File: config.mk
export PLATFORM = asap7
export DESIGN_NAME = mem_access_unit
export DESIGN_NICKNAME = d
export VERILOG_FILES = /design/src/rtl/mips_pkg.sv /design/src/rtl/mem_wb_reg.sv /design/src/rtl/mem_access_unit.sv
export SDC_FILE = /design/constraint.sdc
export NUM_CORES = 1
export LEC_CHECK = 0
export BUFFER_PORTS_ARGS = -buffer_cell BUFx2_ASAP7_75t_R
export CAP_MARGIN = 25
export CORE_MARGIN = 1
export CORE_UTILIZATION = 40
export CORNER = WC
export DETAILED_ROUTE_END_ITERATION = 12
export PLACE_DENSITY = 0.75
export SYNTH_ARGS = -nofsm -noshare
export SYNTH_HDL_FRONTEND = slang
export SYNTH_HIERARCHICAL = 1
export SYNTH_MINIMUM_KEEP_SIZE = 0
export SYNTH_SLANG_ARGS = --single-unit
File: constraint.sdc
# times in ps, capacitances in fF
create_clock -name clk -period 390 [get_ports clk]
set_input_delay 19.5 -clock clk [delete_from_list [all_inputs] [get_ports clk]]
set_output_delay 19.5 -clock clk [all_outputs]
set_load 3 [all_outputs]
File: src/rtl/mips_pkg.sv
// Shared MIPS core types: MEM-stage FSM states, datapath widths, MEM/WB record.
// Pure declarations, no timing or flow control of its own.
package mips_pkg;

  localparam int WORD_W          = 32;
  localparam int REG_ADDR_W      = 5;
  localparam int TIMEOUT_DEFAULT = 15;
  localparam int CNT_W           = 5;

  typedef enum logic [1:0] {
    IDLE = 2'd0,
    BUSY = 2'd1,
    DONE = 2'd2
  } mem_state_t;

  typedef struct packed {
    logic [WORD_W-1:0]     read_data;
    logic [WORD_W-1:0]     alu_out;
    logic [REG_ADDR_W-1:0] reg_addr;
    logic                  memtoreg;
    logic                  regwrite;
  } mem_wb_t;

  function automatic logic is_misaligned(input logic [WORD_W-1:0] addr);
    return addr[1:0] != 2'b00;
  endfunction

endpackage

File: src/rtl/mem_wb_reg.sv
// MEM/WB pipeline register, loads every cycle; 1-cycle latency.
// No backpressure: the stall is applied upstream, a bubble load zeroes every field.
module mem_wb_reg
  import mips_pkg::*;
(
  input  logic    clk,
  input  logic    rst_n,
  input  logic    bubble,
  input  mem_wb_t d_i,
  output mem_wb_t q_o
);

  always_ff @(posedge clk or negedge rst_n) begin
    if (!rst_n) begin
      q_o <= '0;
    end else if (bubble) begin
      q_o <= '0;
    end else begin
      q_o <= d_i;
    end
  end

endmodule

File: src/rtl/mem_access_unit.sv
// MEM-stage controller: runs loads/stores on a req/ack bus, stalls upstream while busy.
// Latency 1 edge for non-memory ops, 2 + wait states for memory ops; misaligned/timeouts squash.
module mem_access_unit
  import mips_pkg::*;
#(
  parameter int TIMEOUT = TIMEOUT_DEFAULT
) (
  input  logic                  clk,
  input  logic                  rst_n,
  input  logic [WORD_W-1:0]     MEM_ALU_out,
  input  logic [WORD_W-1:0]     MEM_register_read_data2,
  input  logic [REG_ADDR_W-1:0] MEM_register_addr,
  input  logic                  MEM_MemRead,
  input  logic                  MEM_MemWrite,
  input  logic                  MEM_MemtoReg,
  input  logic                  MEM_RegWrite,
  output logic                  dmem_req,
  output logic                  dmem_we,
  output logic [WORD_W-1:0]     dmem_addr,
  output logic [WORD_W-1:0]     dmem_wdata,
  input  logic [WORD_W-1:0]     dmem_rdata,
  input  logic                  dmem_ack,
  output logic                  mem_stall,
  output logic [WORD_W-1:0]     WB_read_data,
  output logic [WORD_W-1:0]     WB_ALU_out,
  output logic [REG_ADDR_W-1:0] WB_register_addr,
  output logic                  WB_MemtoReg,
  output logic                  WB_RegWrite,
  output logic                  mem_fault
);

  mem_state_t        state_q, state_d;
  logic [CNT_W-1:0]  cnt_q, cnt_d;
  logic [WORD_W-1:0] addr_q, addr_d;
  logic [WORD_W-1:0] wdata_q, wdata_d;
  logic [WORD_W-1:0] rdata_q, rdata_d;
  logic              we_q, we_d;
  logic              squash_q, squash_d;
  logic              fault_q, fault_d;

  logic              access;
  logic              bad_access;
  logic              start;
  logic              wb_bubble;
  mem_wb_t           wb_d, wb_q;

  assign access     = MEM_MemRead | MEM_MemWrite;
  assign bad_access = access & ((MEM_MemRead & MEM_MemWrite) | is_misaligned(MEM_ALU_out));
  assign start      = (state_q == IDLE) & access & ~bad_access;

  always_comb begin
    state_d          = state_q;
    cnt_d            = cnt_q;
    addr_d           = addr_q;
    wdata_d          = wdata_q;
    rdata_d          = rdata_q;
    we_d             = we_q;
    squash_d         = squash_q;
    fault_d          = fault_q;
    wb_bubble        = 1'b0;
    wb_d.read_data   = '0;
    wb_d.alu_out     = MEM_ALU_out;
    wb_d.reg_addr    = MEM_register_addr;
    wb_d.memtoreg    = MEM_MemtoReg;
    wb_d.regwrite    = MEM_RegWrite;

    case (state_q)
      IDLE: begin
        if (start) begin
          state_d   = BUSY;
          cnt_d     = '0;
          addr_d    = MEM_ALU_out;
          wdata_d   = MEM_register_read_data2;
          we_d      = MEM_MemWrite;
          rdata_d   = '0;
          squash_d  = 1'b0;
          wb_bubble = 1'b1;
        end else if (bad_access) begin
          fault_d       = 1'b1;
          wb_d.regwrite = 1'b0;
        end
      end
      BUSY: begin
        wb_bubble = 1'b1;
        // Ack is checked before the timeout so a last-cycle ack still completes cleanly.
        if (dmem_ack) begin
          if (!we_q) rdata_d = dmem_rdata;
          state_d = DONE;
        end else if (cnt_q == CNT_W'(TIMEOUT - 1)) begin
          fault_d  = 1'b1;
          squash_d = 1'b1;
          state_d  = DONE;
        end else begin
          cnt_d = cnt_q + CNT_W'(1);
        end
      end
      DONE: begin
        wb_d.read_data = rdata_q;
        if (squash_q) wb_d.regwrite = 1'b0;
        state_d = IDLE;
      end
      default: state_d = IDLE;
    endcase
  end

  always_ff @(posedge clk or negedge rst_n) begin
    if (!rst_n) begin
      state_q  <= IDLE;
      cnt_q    <= '0;
      addr_q   <= '0;
      wdata_q  <= '0;
      rdata_q  <= '0;
      we_q     <= 1'b0;
      squash_q <= 1'b0;
      fault_q  <= 1'b0;
    end else begin
      state_q  <= state_d;
      cnt_q    <= cnt_d;
      addr_q   <= addr_d;
      wdata_q  <= wdata_d;
      rdata_q  <= rdata_d;
      we_q     <= we_d;
      squash_q <= squash_d;
      fault_q  <= fault_d;
    end
  end

  mem_wb_reg u_mem_wb_reg (
    .clk    (clk),
    .rst_n  (rst_n),
    .bubble (wb_bubble),
    .d_i    (wb_d),
    .q_o    (wb_q)
  );

  // Stall is combinational in IDLE, so reset must mask it while a memory op sits on the inputs.
  assign mem_stall        = rst_n & (start | (state_q == BUSY));
  assign dmem_req         = (state_q == BUSY);
  assign dmem_we          = we_q;
  assign dmem_addr        = addr_q;
  assign dmem_wdata       = wdata_q;
  assign mem_fault        = fault_q;
  assign WB_read_data     = wb_q.read_data;
  assign WB_ALU_out       = wb_q.alu_out;
  assign WB_register_addr = wb_q.reg_addr;
  assign WB_MemtoReg      = wb_q.memtoreg;
  assign WB_RegWrite      = wb_q.regwrite;

endmodule

File: asap7_excerpts/config.mk
# From asap7/config.mk (excerpt)
# A value set with ?= is a default, which the design's own settings replace.
export DONT_USE_CELLS          = *x1p*_ASAP7* *xp*_ASAP7*
export DONT_USE_CELLS          += SDF* ICG*
export PLACE_DENSITY ?= 0.60
export MIN_ROUTING_LAYER       ?= M2
export MIN_CLK_ROUTING_LAYER   ?= M4
export MAX_ROUTING_LAYER       ?= M7
File: asap7_excerpts/tech.lef
# From asap7/lef/asap7_tech_1x_201209.lef (excerpt)
LAYER M2
  TYPE ROUTING ;
  DIRECTION HORIZONTAL ;
  WIDTH 0.018 ;
  PITCH 0.045 0.036 ;
END M2
LAYER M3
  TYPE ROUTING ;
  DIRECTION VERTICAL ;
  PITCH 0.036 ;
  WIDTH 0.018 ;
END M3
LAYER M4
  TYPE ROUTING ;
  DIRECTION HORIZONTAL ;
  PITCH 0.048 ;
  WIDTH 0.024 ;
END M4
LAYER M5
  TYPE ROUTING ;
  DIRECTION VERTICAL ;
  PITCH 0.048 ;
  WIDTH 0.024 ;
END M5
LAYER M6
  TYPE ROUTING ;
  DIRECTION HORIZONTAL ;
  PITCH 0.064 ;
  WIDTH 0.032 ;
END M6
LAYER M7
  TYPE ROUTING ;
  DIRECTION VERTICAL ;
  PITCH 0.064 ;
  WIDTH 0.032 ;
  TYPE ROUTING ;
  DIRECTION VERTICAL ;
END M7
# From asap7/lef/asap7sc7p5t_28_R_1x_220121a.lef (excerpt)
SITE asap7sc7p5t
  CLASS CORE ;
  SIZE 0.054 BY 0.270 ;
END asap7sc7p5t
File: asap7_excerpts/setRC.tcl
# From asap7/setRC.tcl (excerpt)
# kohm/um and fF/um, for estimates until the routed wires are extracted.
set_layer_rc -layer M2 -resistance 4.62311E-02 -capacitance 1.84542E-01
set_layer_rc -layer M3 -resistance 3.63251E-02 -capacitance 1.53955E-01
set_layer_rc -layer M4 -resistance 2.03083E-02 -capacitance 1.89434E-01
set_layer_rc -layer M5 -resistance 1.93005E-02 -capacitance 1.71593E-01
set_layer_rc -layer M6 -resistance 1.18619E-02 -capacitance 1.76146E-01
set_layer_rc -layer M7 -resistance 1.25311E-02 -capacitance 1.47030E-01
set_wire_rc -signal -resistance 3.23151E-02 -capacitance 1.73323E-01
set_wire_rc -clock -resistance 5.13971E-02 -capacitance 1.44549E-01
File: asap7_excerpts/cells.lib
/* Parts of the Liberty data used for synthesis and timing (excerpt, values as in the source). It
   holds, for a selection of cell families, the type with the most instances after synthesis. It
   also covers part of the worst setup path after synthesis. Some of that path's arcs have their
   delay table, with only the index points near the path's slews and loads. The other tables are
   samples, cut to their first index points. All files have the units and conditions of the first.
   Other cells, attributes and tables are omitted. */
/* asap7/lib/NLDM/asap7sc7p5t_INVBUF_RVT_SS_nldm_220122.lib.gz */
library (asap7sc7p5t_INVBUF_RVT_SS_nldm_211120) {
  delay_model : table_lookup;
  capacitive_load_unit (1,ff);
  leakage_power_unit : "1pW";
  time_unit : "1ps";
  voltage_unit : "1V";
  nom_temperature : 100;
  nom_voltage : 0.63;
  operating_conditions (PVT_0P63V_100C) {
    process : 1;
    temperature : 100;
    voltage : 0.63;
  }
  lu_table_template (delay_template_7x7_x1) {
    variable_1 : input_net_transition;
    variable_2 : total_output_net_capacitance;
  }
  cell (BUFx6f_ASAP7_75t_R) {
    area : 0.1458;
    pin (Y) {
      direction : output;
      function : "A";
      timing () {
        related_pin : "A";
        timing_sense : positive_unate;
        timing_type : combinational;
        cell_rise (delay_template_7x7_x1) {
          index_1 ("20, 40");
          index_2 ("5.76, 11.52");
          values ( \
            "29.8465, 36.5101", \
            "36.4116, 43.1712" \
          );
        }
      }
    }
    pin (A) {
      direction : input;
      capacitance : 1.11924;
      rise_capacitance : 1.11924;
      fall_capacitance : 1.11802;
    }
  }
  cell (INVx1_ASAP7_75t_R) {
    area : 0.04374;
    leakage_power () {
      value : 707.158;
    }
    pin (Y) {
      direction : output;
      function : "!A";
    }
    pin (A) {
      direction : input;
      capacitance : 0.578766;
      rise_capacitance : 0.578766;
      fall_capacitance : 0.578112;
    }
  }
}
/* asap7/lib/NLDM/asap7sc7p5t_SEQ_RVT_SS_nldm_220123.lib */
library (asap7sc7p5t_SEQ_RVT_SS_nldm_220123) {
  lu_table_template (delay_template_7x7) {
    variable_1 : input_net_transition;
    variable_2 : total_output_net_capacitance;
  }
  power_lut_template (passive_power_template_7x1) {
    variable_1 : input_transition_time;
  }
  cell (DFFASRHQNx1_ASAP7_75t_R) {
    area : 0.37908;
    leakage_power () {
      value : 4004.39;
    }
    pin (QN) {
      direction : output;
      function : "IQN";
      timing () {
        related_pin : "CLK";
        timing_sense : non_unate;
        timing_type : rising_edge;
        cell_fall (delay_template_7x7) {
          index_1 ("5, 10, 20");
          index_2 ("2.88, 5.76, 11.52");
          values ( \
            "103.894, 124.444, 157.11", \
            "105.75, 126.286, 158.988", \
            "109.433, 129.978, 162.66" \
          );
        }
      }
    }
    pin (CLK) {
      direction : input;
      capacitance : 0.433982;
      rise_capacitance : 0.433982;
      fall_capacitance : 0.433396;
      internal_power () {
        when : "(!D * !RESETN * !SETN * !QN)";
        rise_power (passive_power_template_7x1) {
          index_1 ("5, 10, 20");
          values ( \
            "0.212268, 0.210696, 0.208206" \
          );
        }
      }
    }
    pin (D) {
      direction : input;
      capacitance : 0.527811;
      rise_capacitance : 0.527811;
      fall_capacitance : 0.521693;
    }
    pin (RESETN) {
      direction : input;
      capacitance : 0.704025;
      rise_capacitance : 0.704025;
      fall_capacitance : 0.701066;
    }
    pin (SETN) {
      direction : input;
      capacitance : 1.02641;
      rise_capacitance : 1.02641;
      fall_capacitance : 1.0259;
    }
    ff (IQN,IQNN) {
      clear : "!SETN";
      clocked_on : "CLK";
      next_state : "!D";
      preset : "!RESETN";
    }
  }
}
/* asap7/lib/NLDM/asap7sc7p5t_SIMPLE_RVT_SS_nldm_211120.lib.gz */
library (asap7sc7p5t_SIMPLE_RVT_SS_nldm_211120) {
  lu_table_template (delay_template_7x7_x1) {
    variable_1 : input_net_transition;
    variable_2 : total_output_net_capacitance;
  }
  power_lut_template (power_template_7x7_x1) {
    variable_1 : input_transition_time;
    variable_2 : total_output_net_capacitance;
  }
  cell (AND2x4_ASAP7_75t_R) {
    area : 0.1458;
    leakage_power () {
      value : 4516.92;
    }
    pin (Y) {
      direction : output;
      function : "(A * B)";
      timing () {
        related_pin : "B";
        timing_sense : positive_unate;
        timing_type : combinational;
        cell_rise (delay_template_7x7_x1) {
          index_1 ("10, 20");
          index_2 ("2.88, 5.76");
          values ( \
            "28.371, 33.9928", \
            "31.7077, 37.3114" \
          );
        }
      }
      internal_power () {
        related_pin : "B";
        rise_power (power_template_7x7_x1) {
          index_1 ("5, 10");
          index_2 ("2.88, 5.76");
          values ( \
            "0.264799, 0.27618", \
            "0.260932, 0.271949" \
          );
        }
      }
    }
    pin (A) {
      direction : input;
      capacitance : 0.952813;
      rise_capacitance : 0.952813;
      fall_capacitance : 0.933266;
    }
    pin (B) {
      direction : input;
      capacitance : 0.914873;
      rise_capacitance : 0.914334;
      fall_capacitance : 0.914873;
    }
  }
  cell (NAND2x2_ASAP7_75t_R) {
    area : 0.1458;
    pin (Y) {
      direction : output;
      function : "(!A) + (!B)";
      timing () {
        related_pin : "A";
        timing_sense : negative_unate;
        timing_type : combinational;
        cell_rise (delay_template_7x7_x1) {
          index_1 ("40, 80, 160");
          index_2 ("1.44, 2.88");
          values ( \
            "26.9107, 32.4294", \
            "36.1558, 43.7543", \
            "49.1824, 59.5327" \
          );
        }
      }
    }
    pin (A) {
      direction : input;
      capacitance : 1.79122;
      rise_capacitance : 1.79122;
      fall_capacitance : 1.73033;
    }
    pin (B) {
      direction : input;
      capacitance : 1.91095;
      rise_capacitance : 1.91095;
      fall_capacitance : 1.90864;
    }
  }
  cell (OR3x2_ASAP7_75t_R) {
    area : 0.10206;
    pin (Y) {
      direction : output;
      function : "(A) + (B) + (C)";
      timing () {
        related_pin : "B";
        timing_sense : positive_unate;
        timing_type : combinational;
        cell_rise (delay_template_7x7_x1) {
          index_1 ("20, 40, 80");
          index_2 ("2.88, 5.76, 11.52");
          values ( \
            "33.2591, 42.8386, 61.5047", \
            "39.9658, 49.5335, 68.211", \
            "49.6484, 59.251, 78.0379" \
          );
        }
      }
    }
    pin (A) {
      direction : input;
      capacitance : 0.54974;
      rise_capacitance : 0.54974;
      fall_capacitance : 0.548778;
    }
    pin (B) {
      direction : input;
      capacitance : 0.50876;
      rise_capacitance : 0.501622;
      fall_capacitance : 0.50876;
    }
    pin (C) {
      direction : input;
      capacitance : 0.538296;
      rise_capacitance : 0.529822;
      fall_capacitance : 0.538296;
    }
  }
}
Word level (Yosys, flattened, before mapping)
Index checks and enable logic that the tools add are counted.

Flip-flop bits (word level): 177. Output and inout bits: 139. Word-level logic and storage cells: 71.

Equality and inequality tests: 12. Reduce and logical (&&, ||, !) cells: 9. Bitwise logic cells: 9. Muxes and demuxes: 27. Add/subtract/negate cells: 1.

Operators by type and width (number): 32-bit 2-to-1 mux (4); 71-bit 2-to-1 mux (1); 32-bit one-hot mux with 2 select lines (1); 5-bit 2-to-1 mux (3); 2-bit != test (second input constant) (6); 4-bit AND reduction (3); 5-bit one-hot mux with 2 select lines (1); 1-bit 2-to-1 mux (9); 1-bit one-hot mux with 2 select lines (4); 2-bit 2-to-1 mux (3); 5-bit by 1-bit adder with 5-bit output (second input constant) (1); 1-bit bitwise AND (5); 5-bit by 4-bit equality test with 1-bit output (second input constant) (1); 5-bit AND reduction (1); 2-bit by 1-bit != test with 1-bit output (second input constant) (2); 2-bit one-hot mux with 2 select lines (1); 2-bit AND reduction (2); 2-bit nonzero test (2); 3-bit by 1-bit != test with 1-bit output (second input constant) (1); 1-bit bitwise OR (3); 2-bit by 1-bit equality test with 1-bit output (second input constant) (1); 2-bit equality test (second input constant) (1); 2-bit logical NOT (1); 1-bit NOT (1).

Depth between registers and ports, before layout
Depth in word-level cells: 8. Mapped depth: 8. Gate-level depth less buffers: 5.

By module
The synthesis kept the hierarchy.

By module, submodules not included: mem_access_unit (cells each 471, area an instance 71.850 sq um, times used 1); mem_wb_reg (cells each 222, area an instance 42.340 sq um, times used 1).

Least setup slack after synthesis
OpenSTA, ideal clock, no wires.

Path kind: register to register. Start: register state_q[1]. End: register u_mem_wb_reg/q_o[67] in the netlist's numbering. Path slack: -3.4 ps. Period minus slack after synthesis: 393.4 ps. Arrival time: 360.2 ps. Stages on the path, launching flop included: 8. Path buffers: 2. Path through: DFFASRHQNx1 > NAND2x2 > OR3x2 > BUFx6f > NAND2x2 > INVx8 > BUFx12f > AND2x4.

Longest elaborated chain between the ends: 6. Elaborated cells between the ends (all ways): 9. Those cells by class: eq/ne (2); mux (4); bitwise (2); reduce/logical (1).

Ends and longest elaborated chain: start: declaration (RTL line mem_access_unit.sv:32) `mem_state_t state_q, state_d;`; start signal: assignment (RTL line mem_access_unit.sv:117) `state_q <= state_d;`; 2-bit logical NOT (RTL line mem_access_unit.sv:49, mem_access_unit.sv:67); 1-bit bitwise AND (2 in a row) (RTL line mem_access_unit.sv:49) `assign start = (state_q == IDLE) & access & ~bad_access;`; 1-bit 2-to-1 mux (RTL line mem_access_unit.sv:69) `if (start) begin`; 1-bit one-hot mux with 2 select lines (*) (RTL line mem_access_unit.sv:67) `case (state_q)`; net wb_bubble (RTL line mem_access_unit.sv:44) `logic wb_bubble;`; 71-bit 2-to-1 mux (*) (RTL line mem_wb_reg.sv:16) `end else if (bubble) begin`; end signal: assignment (RTL line mem_wb_reg.sv:19) `q_o <= d_i;`; end: declaration (RTL line mem_wb_reg.sv:10) `output mem_wb_t q_o`.

Mark *: on every way through the listed nets, which the timed path passes. The rest lies on a longest branch. A chain may end at the register's enable or synchronous reset.

Final worst setup path
Start: register state_q[0]. End: register wdata_q[22] (netlist: dmem_wdata[22]).

Longest elaborated chain between the ends: 4.

Ends and longest elaborated chain: 2-bit logical NOT (*) (RTL line mem_access_unit.sv:49, mem_access_unit.sv:67); 1-bit bitwise AND (2 in a row) (RTL line mem_access_unit.sv:49); 2-bit AND reduction (no line) (*); end signal: assignment (RTL line mem_access_unit.sv:120) `wdata_q <= wdata_d;`; end: declaration (RTL line mem_access_unit.sv:35) `logic [WORD_W-1:0] wdata_q, wdata_d;`.

Every way passes the cells marked *; elsewhere a longest branch is shown, timed or not.

Use of the excerpt's cells after synthesis
Instances and area: DFFASRHQNx1 (number 177, total area 67.097 sq um); INVx1 (number 142, total area 6.211 sq um); AND2x4 (number 71, total area 10.352 sq um); BUFx6f (number 10, total area 1.458 sq um); NAND2x2 (number 2, total area 0.292 sq um); OR3x2 (number 1, total area 0.102 sq um); types not in the excerpt (27) (number 290, total area 28.679 sq um); total (number 693, total area 114.191 sq um).

Slew, load and delay along the worst setup path after synthesis
OpenSTA, ideal clock, no wires.

Path kind: register to register. Clock arrival at the launching flip-flop: 0.0 ps.

Arcs: DFFASRHQNx1 (timing arc CLK to QN, edges rise to fall, input slew 0.0 ps, fanout 5, output load 5.48 fF, arc delay 120.6 ps, arrival at the output 120.6 ps); NAND2x2 (timing arc A to Y, edges fall to rise, input slew 84.4 ps, fanout 2, output load 2.87 fF, arc delay 44.6 ps, arrival at the output 165.2 ps); OR3x2 (timing arc B to Y, edges rise to rise, input slew 49.3 ps, fanout 6, output load 3.65 fF, arc delay 44.8 ps, arrival at the output 210.0 ps); BUFx6f (timing arc A to Y, edges rise to rise, input slew 31.8 ps, fanout 10, output load 7.13 fF, arc delay 35.3 ps, arrival at the output 245.3 ps); NAND2x2 (timing arc B to Y, edges rise to fall, input slew 23.4 ps, fanout 2, output load 5.19 fF, arc delay 23.8 ps, arrival at the output 269.1 ps); INVx8 (timing arc A to Y, edges fall to rise, input slew 38.5 ps, fanout 8, output load 15.68 fF, arc delay 29.6 ps, arrival at the output 298.6 ps); BUFx12f (timing arc A to Y, edges rise to rise, input slew 37.5 ps, fanout 10, output load 9.49 fF, arc delay 34.7 ps, arrival at the output 333.3 ps); AND2x4 (timing arc B to Y, edges rise to rise, input slew 19.2 ps, fanout 1, output load 0.53 fF, arc delay 26.9 ps, arrival at the output 360.2 ps).

Arrival time: 360.2 ps. Data required time: 356.8 ps. Path slack: -3.4 ps.

==> impl_summary.md <==
Logic synthesis
The mean area per synthesized cell is 0.1648 um^2. Summing the areas of all and, or, nand and nor instances in the mapped netlist gives 18.62% of the synthesized area. The cell count after synthesis is 693. Synthesis instantiated 33 different standard cells from the library.

The leading register cell type out of synthesis is DFFASRHQNx1_ASAP7_75t_R. The post-synthesis xor/xnor area fraction is 0.2937%. The synthesized netlist devotes 12.14% of its cell area to compound gates. For this run, the number of Yosys warnings is 33. The cell area after synthesis is 114.2 um^2. The number of synthesized register bits is 177. After synthesis, the share of flip-flops with an asynchronous set or reset is 100.0%.

The combinational family with the most area after synthesis is simple AND/OR/NAND/NOR gates. After Yosys synthesis, full adders, half adders and majority gates account for 0.1149% of the synthesized area. After synthesis, flip-flops and latches occupy 58.76% of the total area.

Global route
The wire length of the first global-routing pass is 4.197 mm. The total congestion overflow is 0. Entering global routing, the biggest net connects 66 pins. Global routing used 9.158% of the available tracks across all layers. The number of global-route vias before repair came to 8,516.

Floorplanning
The die boundary height is 18.90 um. The area enclosed by the die boundary is 357.1 um^2. The die is 18.90 um wide.

The initialized floorplan defines 62 standard-cell rows. The number of primary I/O pins is 247. The core outline area is 282.0 um^2. Once the floorplan was initialized, standard cells occupied 40.49% of the core.

Critical path
STA classifies the critical path endpoint as a register. Of all nets on the critical path, the largest fanout is 30. The critical path goes through NAND2x2, BUFx2, BUFx2, NOR3x2, BUFx10, AND2x2, AO21x1. The buffer and inverter count on the worst path is 3. At the worst endpoint, the required time is 482 ps.

On the critical path, the stage with the largest delay is an instance of DFFASRHQNx1_ASAP7_75t_R. The worst setup path is launched from a register. The data arrival time of the worst path is 515 ps.

The most repeated library cell on the critical path is BUFx2_ASAP7_75t_R. In this design, the largest share of critical-path delay is due to buffers and inverters. The critical path is of the reg -> reg type.

The largest stage delay on the critical path is 110 ps.

Drt
The number of design rule violations left after detail routing is 0. The residual antenna-violating net count after detailed routing is 0. The detailed router finished its first iteration with 149 violations. Detailed routing inserted a total of 9,583 vias. The number of iterations in the first detailed-routing pass is 4. The final layout contains routed wiring with a total length of 3.034 mm. Dividing the detail-routed via count by the number of cells gives 5.725. Dividing the detail-routed wire length by the instance count gives 1.812 um.

Min path
The path class of the tightest hold or removal check is in -> reg.

STA
Setup repair after global routing could not meet its margin everywhere. The worst pin sits at a relative slew slack of 43.03%. The hold violation total from the final report is 0. The number of pins with negative max-slew slack in the final report came to 0.

Based on the critical path, the design can be clocked at up to 2365 MHz. Subtracting the final worst setup slack from the clock period gives 422.9 ps. Across all setup checks in the final design, the least slack found is -32.90 ps.

At the pin with the least slew margin, the transition time is 182.3 ps. The final clock period utilization by the worst path is 108.4%. Clock skew on the completed layout was measured at 9.127 ps. The final count of negative-setup-slack endpoints is 99.

Power and ir drop
The worst supply voltage drop on vdd is 0.003457 V. The power share of the clock group is 25.8%. The power per unit of standard cell area is 7305 nW/um^2. The leakage component of the power is 2089 nW.

The net switching power of the design is 0.0004365 W. In this run, flip-flops and latches consume 39.0% of the power. The internal power consumption is 0.0008759 W. The sum of internal, switching and leakage power is 0.001314 W. The logic gate share of total power is 35.2%. Net switching is 33.20% of the power.

Cells and area
The total non-filler cell area in the finished layout is 179.9 um^2. For this run, the post-layout net count is 1,645. The share of final-layout standard cells stronger than drive strength 1 is 58.52%.

The final instance count without filler cells is 1,674. The repair_antennas step left the layout with diodes totalling 0. The relative area change from synthesis to final layout is 57.57%.

Clock network
The clock latency on the worst-skew pair is 127 ps. TritonCTS built the clock tree. The H-tree depth is 4. The number of sinks on the clock net is 177. The number of clock buffers inserted by TritonCTS is 17. Clock-pin slew was measured on the worst setup and hold paths at 25 ps.

The maximum root-to-sink buffer count is 2. Clock tree synthesis selected as its root buffer the cell BUFx4_ASAP7_75t_R.

Placement
The half-perimeter wire length of the detailed placement result is 1.732 mm. The cell area reported after detailed placement is 141.8 um^2. Buffers placed on the I/O ports in this run total 246. The congestion estimate from routability-driven global placement came to 0.5422.

Once placement completed, the tool counted placed cells totaling 1,229.

Outcome
The final reports fail on negative setup slack. The flow ran to the end, but the final reports show violations.

Job
Across the run, the number of max-cap violations was 0.
[layout make-up]
class	count	area, um^2
Timing Repair Buffer	687	54.22
Tap cell	124	3.616
Tie cell	177	7.742
Sequential cell	177	67.10
Clock buffer	22	4.097
Clock inverter	10	0.9185
Inverter	145	6.517
Multi-Input combinational cell	332	35.72
Fill cell	1206	102.1
[cell usage in the layout (no fill, tap or decap), types with 2 or more instances in the layout]
cell / n
AOI21x1_ASAP7_75t_R: 2
AND3x1_ASAP7_75t_R: 3
INVx3_ASAP7_75t_R: 3
INVx1_ASAP7_75t_R: 141
BUFx10_ASAP7_75t_R: 19
BUFx8_ASAP7_75t_R: 3
DFFASRHQNx1_ASAP7_75t_R: 177
NAND2x2_ASAP7_75t_R: 4
INVx2_ASAP7_75t_R: 2
OR3x1_ASAP7_75t_R: 2
OAI21x1_ASAP7_75t_R: 34
INVx5_ASAP7_75t_R: 2
BUFx6f_ASAP7_75t_R: 18
BUFx12f_ASAP7_75t_R: 12
INVx4_ASAP7_75t_R: 4
OA21x2_ASAP7_75t_R: 35
OR5x1_ASAP7_75t_R: 2
BUFx3_ASAP7_75t_R: 5
NOR2x1_ASAP7_75t_R: 34
INVx6_ASAP7_75t_R: 2
BUFx2_ASAP7_75t_R: 647
BUFx4_ASAP7_75t_R: 3
TIEHIx1_ASAP7_75t_R: 177
AND2x4_ASAP7_75t_R: 71
AO21x1_ASAP7_75t_R: 65
AND2x2_ASAP7_75t_R: 67
[power groups by stage]
stage | clock [W] | combinational (W) | sequential, W
after floorplan | 0 | 0.000279 | 0.000513
after global placement | 0 | 0.000377 | 0.000518
after detailed placement | 0 | 0.000381 | 0.000519
after CTS | 0.000344 | 0.000421 | 0.000512
after global routing | 0.000358 | 0.000481 | 0.000518
final | 0.000339 | 0.000462 | 0.000513
[timing repair]
action	CTS	global route
setup buffers	7	16
endpoints found under the hold margin	208	85
gates cloned	0	8
endpoints found under the setup margin	2	125
hold buffers	255	127
pin swaps	6	5
[worst register-to-register path: cells and delay by family (launching register included)]
family | cells | stage delay [ps]
AND/OR/NAND/NOR | 3 | 125
flip-flops | 1 | 110
buffers and inverters | 3 | 128
AO/OA/AOI/OAI | 1 | 27
[cell usage after synthesis (2+ instances only)]
cell type / instances / share of area, %
NAND2x2_ASAP7_75t_R: 2 / 0.26
AND3x1_ASAP7_75t_R: 3 / 0.23
BUFx3_ASAP7_75t_R: 10 / 0.77
NAND2x1_ASAP7_75t_R: 3 / 0.23
AND2x4_ASAP7_75t_R: 71 / 9.1
AO21x1_ASAP7_75t_R: 65 / 5.0
BUFx6f_ASAP7_75t_R: 10 / 1.3
OR3x1_ASAP7_75t_R: 2 / 0.15
BUFx2_ASAP7_75t_R: 9 / 0.57
OR5x1_ASAP7_75t_R: 2 / 0.20
OAI21x1_ASAP7_75t_R: 34 / 3.5
INVx2_ASAP7_75t_R: 2 / 0.10
BUFx12f_ASAP7_75t_R: 7 / 1.6
DFFASRHQNx1_ASAP7_75t_R: 177 / 59
TIEHIx1_ASAP7_75t_R: 2 / 0.077
OR4x1_ASAP7_75t_R: 2 / 0.18
AND2x2_ASAP7_75t_R: 67 / 5.1
AOI21x1_ASAP7_75t_R: 2 / 0.20
INVx1_ASAP7_75t_R: 142 / 5.4
OA21x2_ASAP7_75t_R: 35 / 3.1
NOR2x1_ASAP7_75t_R: 34 / 2.6
[kinds of logic after synthesis]
logic type | Yosys count
buffers and inverters | 182
AO/OA/AOI/OAI | 139
adder cells (fa/ha/maj) | 1
flip-flops | 177
AND/OR/NAND/NOR | 190
XOR/XNOR | 2
other | 2
[sequential cells by signal, indices dropped and copies added, names as in the netlist]
register	count
mem_fault	1
dmem_we	1
rdata_q	32
squash_q	1
dmem_wdata	32
state_q	2
dmem_addr	32
cnt_q	5
u_mem_wb_reg/q_o	71
[path summary, 6_finish.rpt]
check	cells after the start	from	endpoint	slack [ps]
min	5	MEM_ALU_out[1]	u_mem_wb_reg/q_o[8]	7
max in group asynchronous	4	rst_n	u_mem_wb_reg/q_o[6]	298
max	7	state_q[0]	dmem_wdata[22]	-33
max reg2reg	7	state_q[0]	dmem_wdata[22]	-33
min in group asynchronous	4	rst_n	u_mem_wb_reg/q_o[50]	8
min reg2reg	2	dmem_addr[28]	dmem_addr[28]	102
[stage by stage]
stage | TNS, ps | hold slack (ps) | utilization, % | setup WS [ps]
2_1_floorplan | -23.23 | -8.748 | - | -0.7936
3_3_place_gp | 0 | 45.63 | 50.29 | 12.73
3_5_place_dp | 0 | 46.70 | 50.29 | 9.067
4_1_cts | -464.6 | -46.50 | 59.08 | -32.45
5_1_grt | -2977 | -0.6121 | 63.80 | -41.32
6_report | -1979 | 6.546 | 63.80 | -32.90
[routing by layer]
layer  part of all wire, %  up-vias  GRT usage (%)  wire [um]
M1                       -     3576              -          -
M2                      32     5113          19.44        981
M3                      53      737          19.13       1608
M4                      10      157          3.117        318
M5                     4.2        0          3.225        126
M6                       0        0              0          0
M7                       0        -              0          0
(Power assumes the default switching activity.)
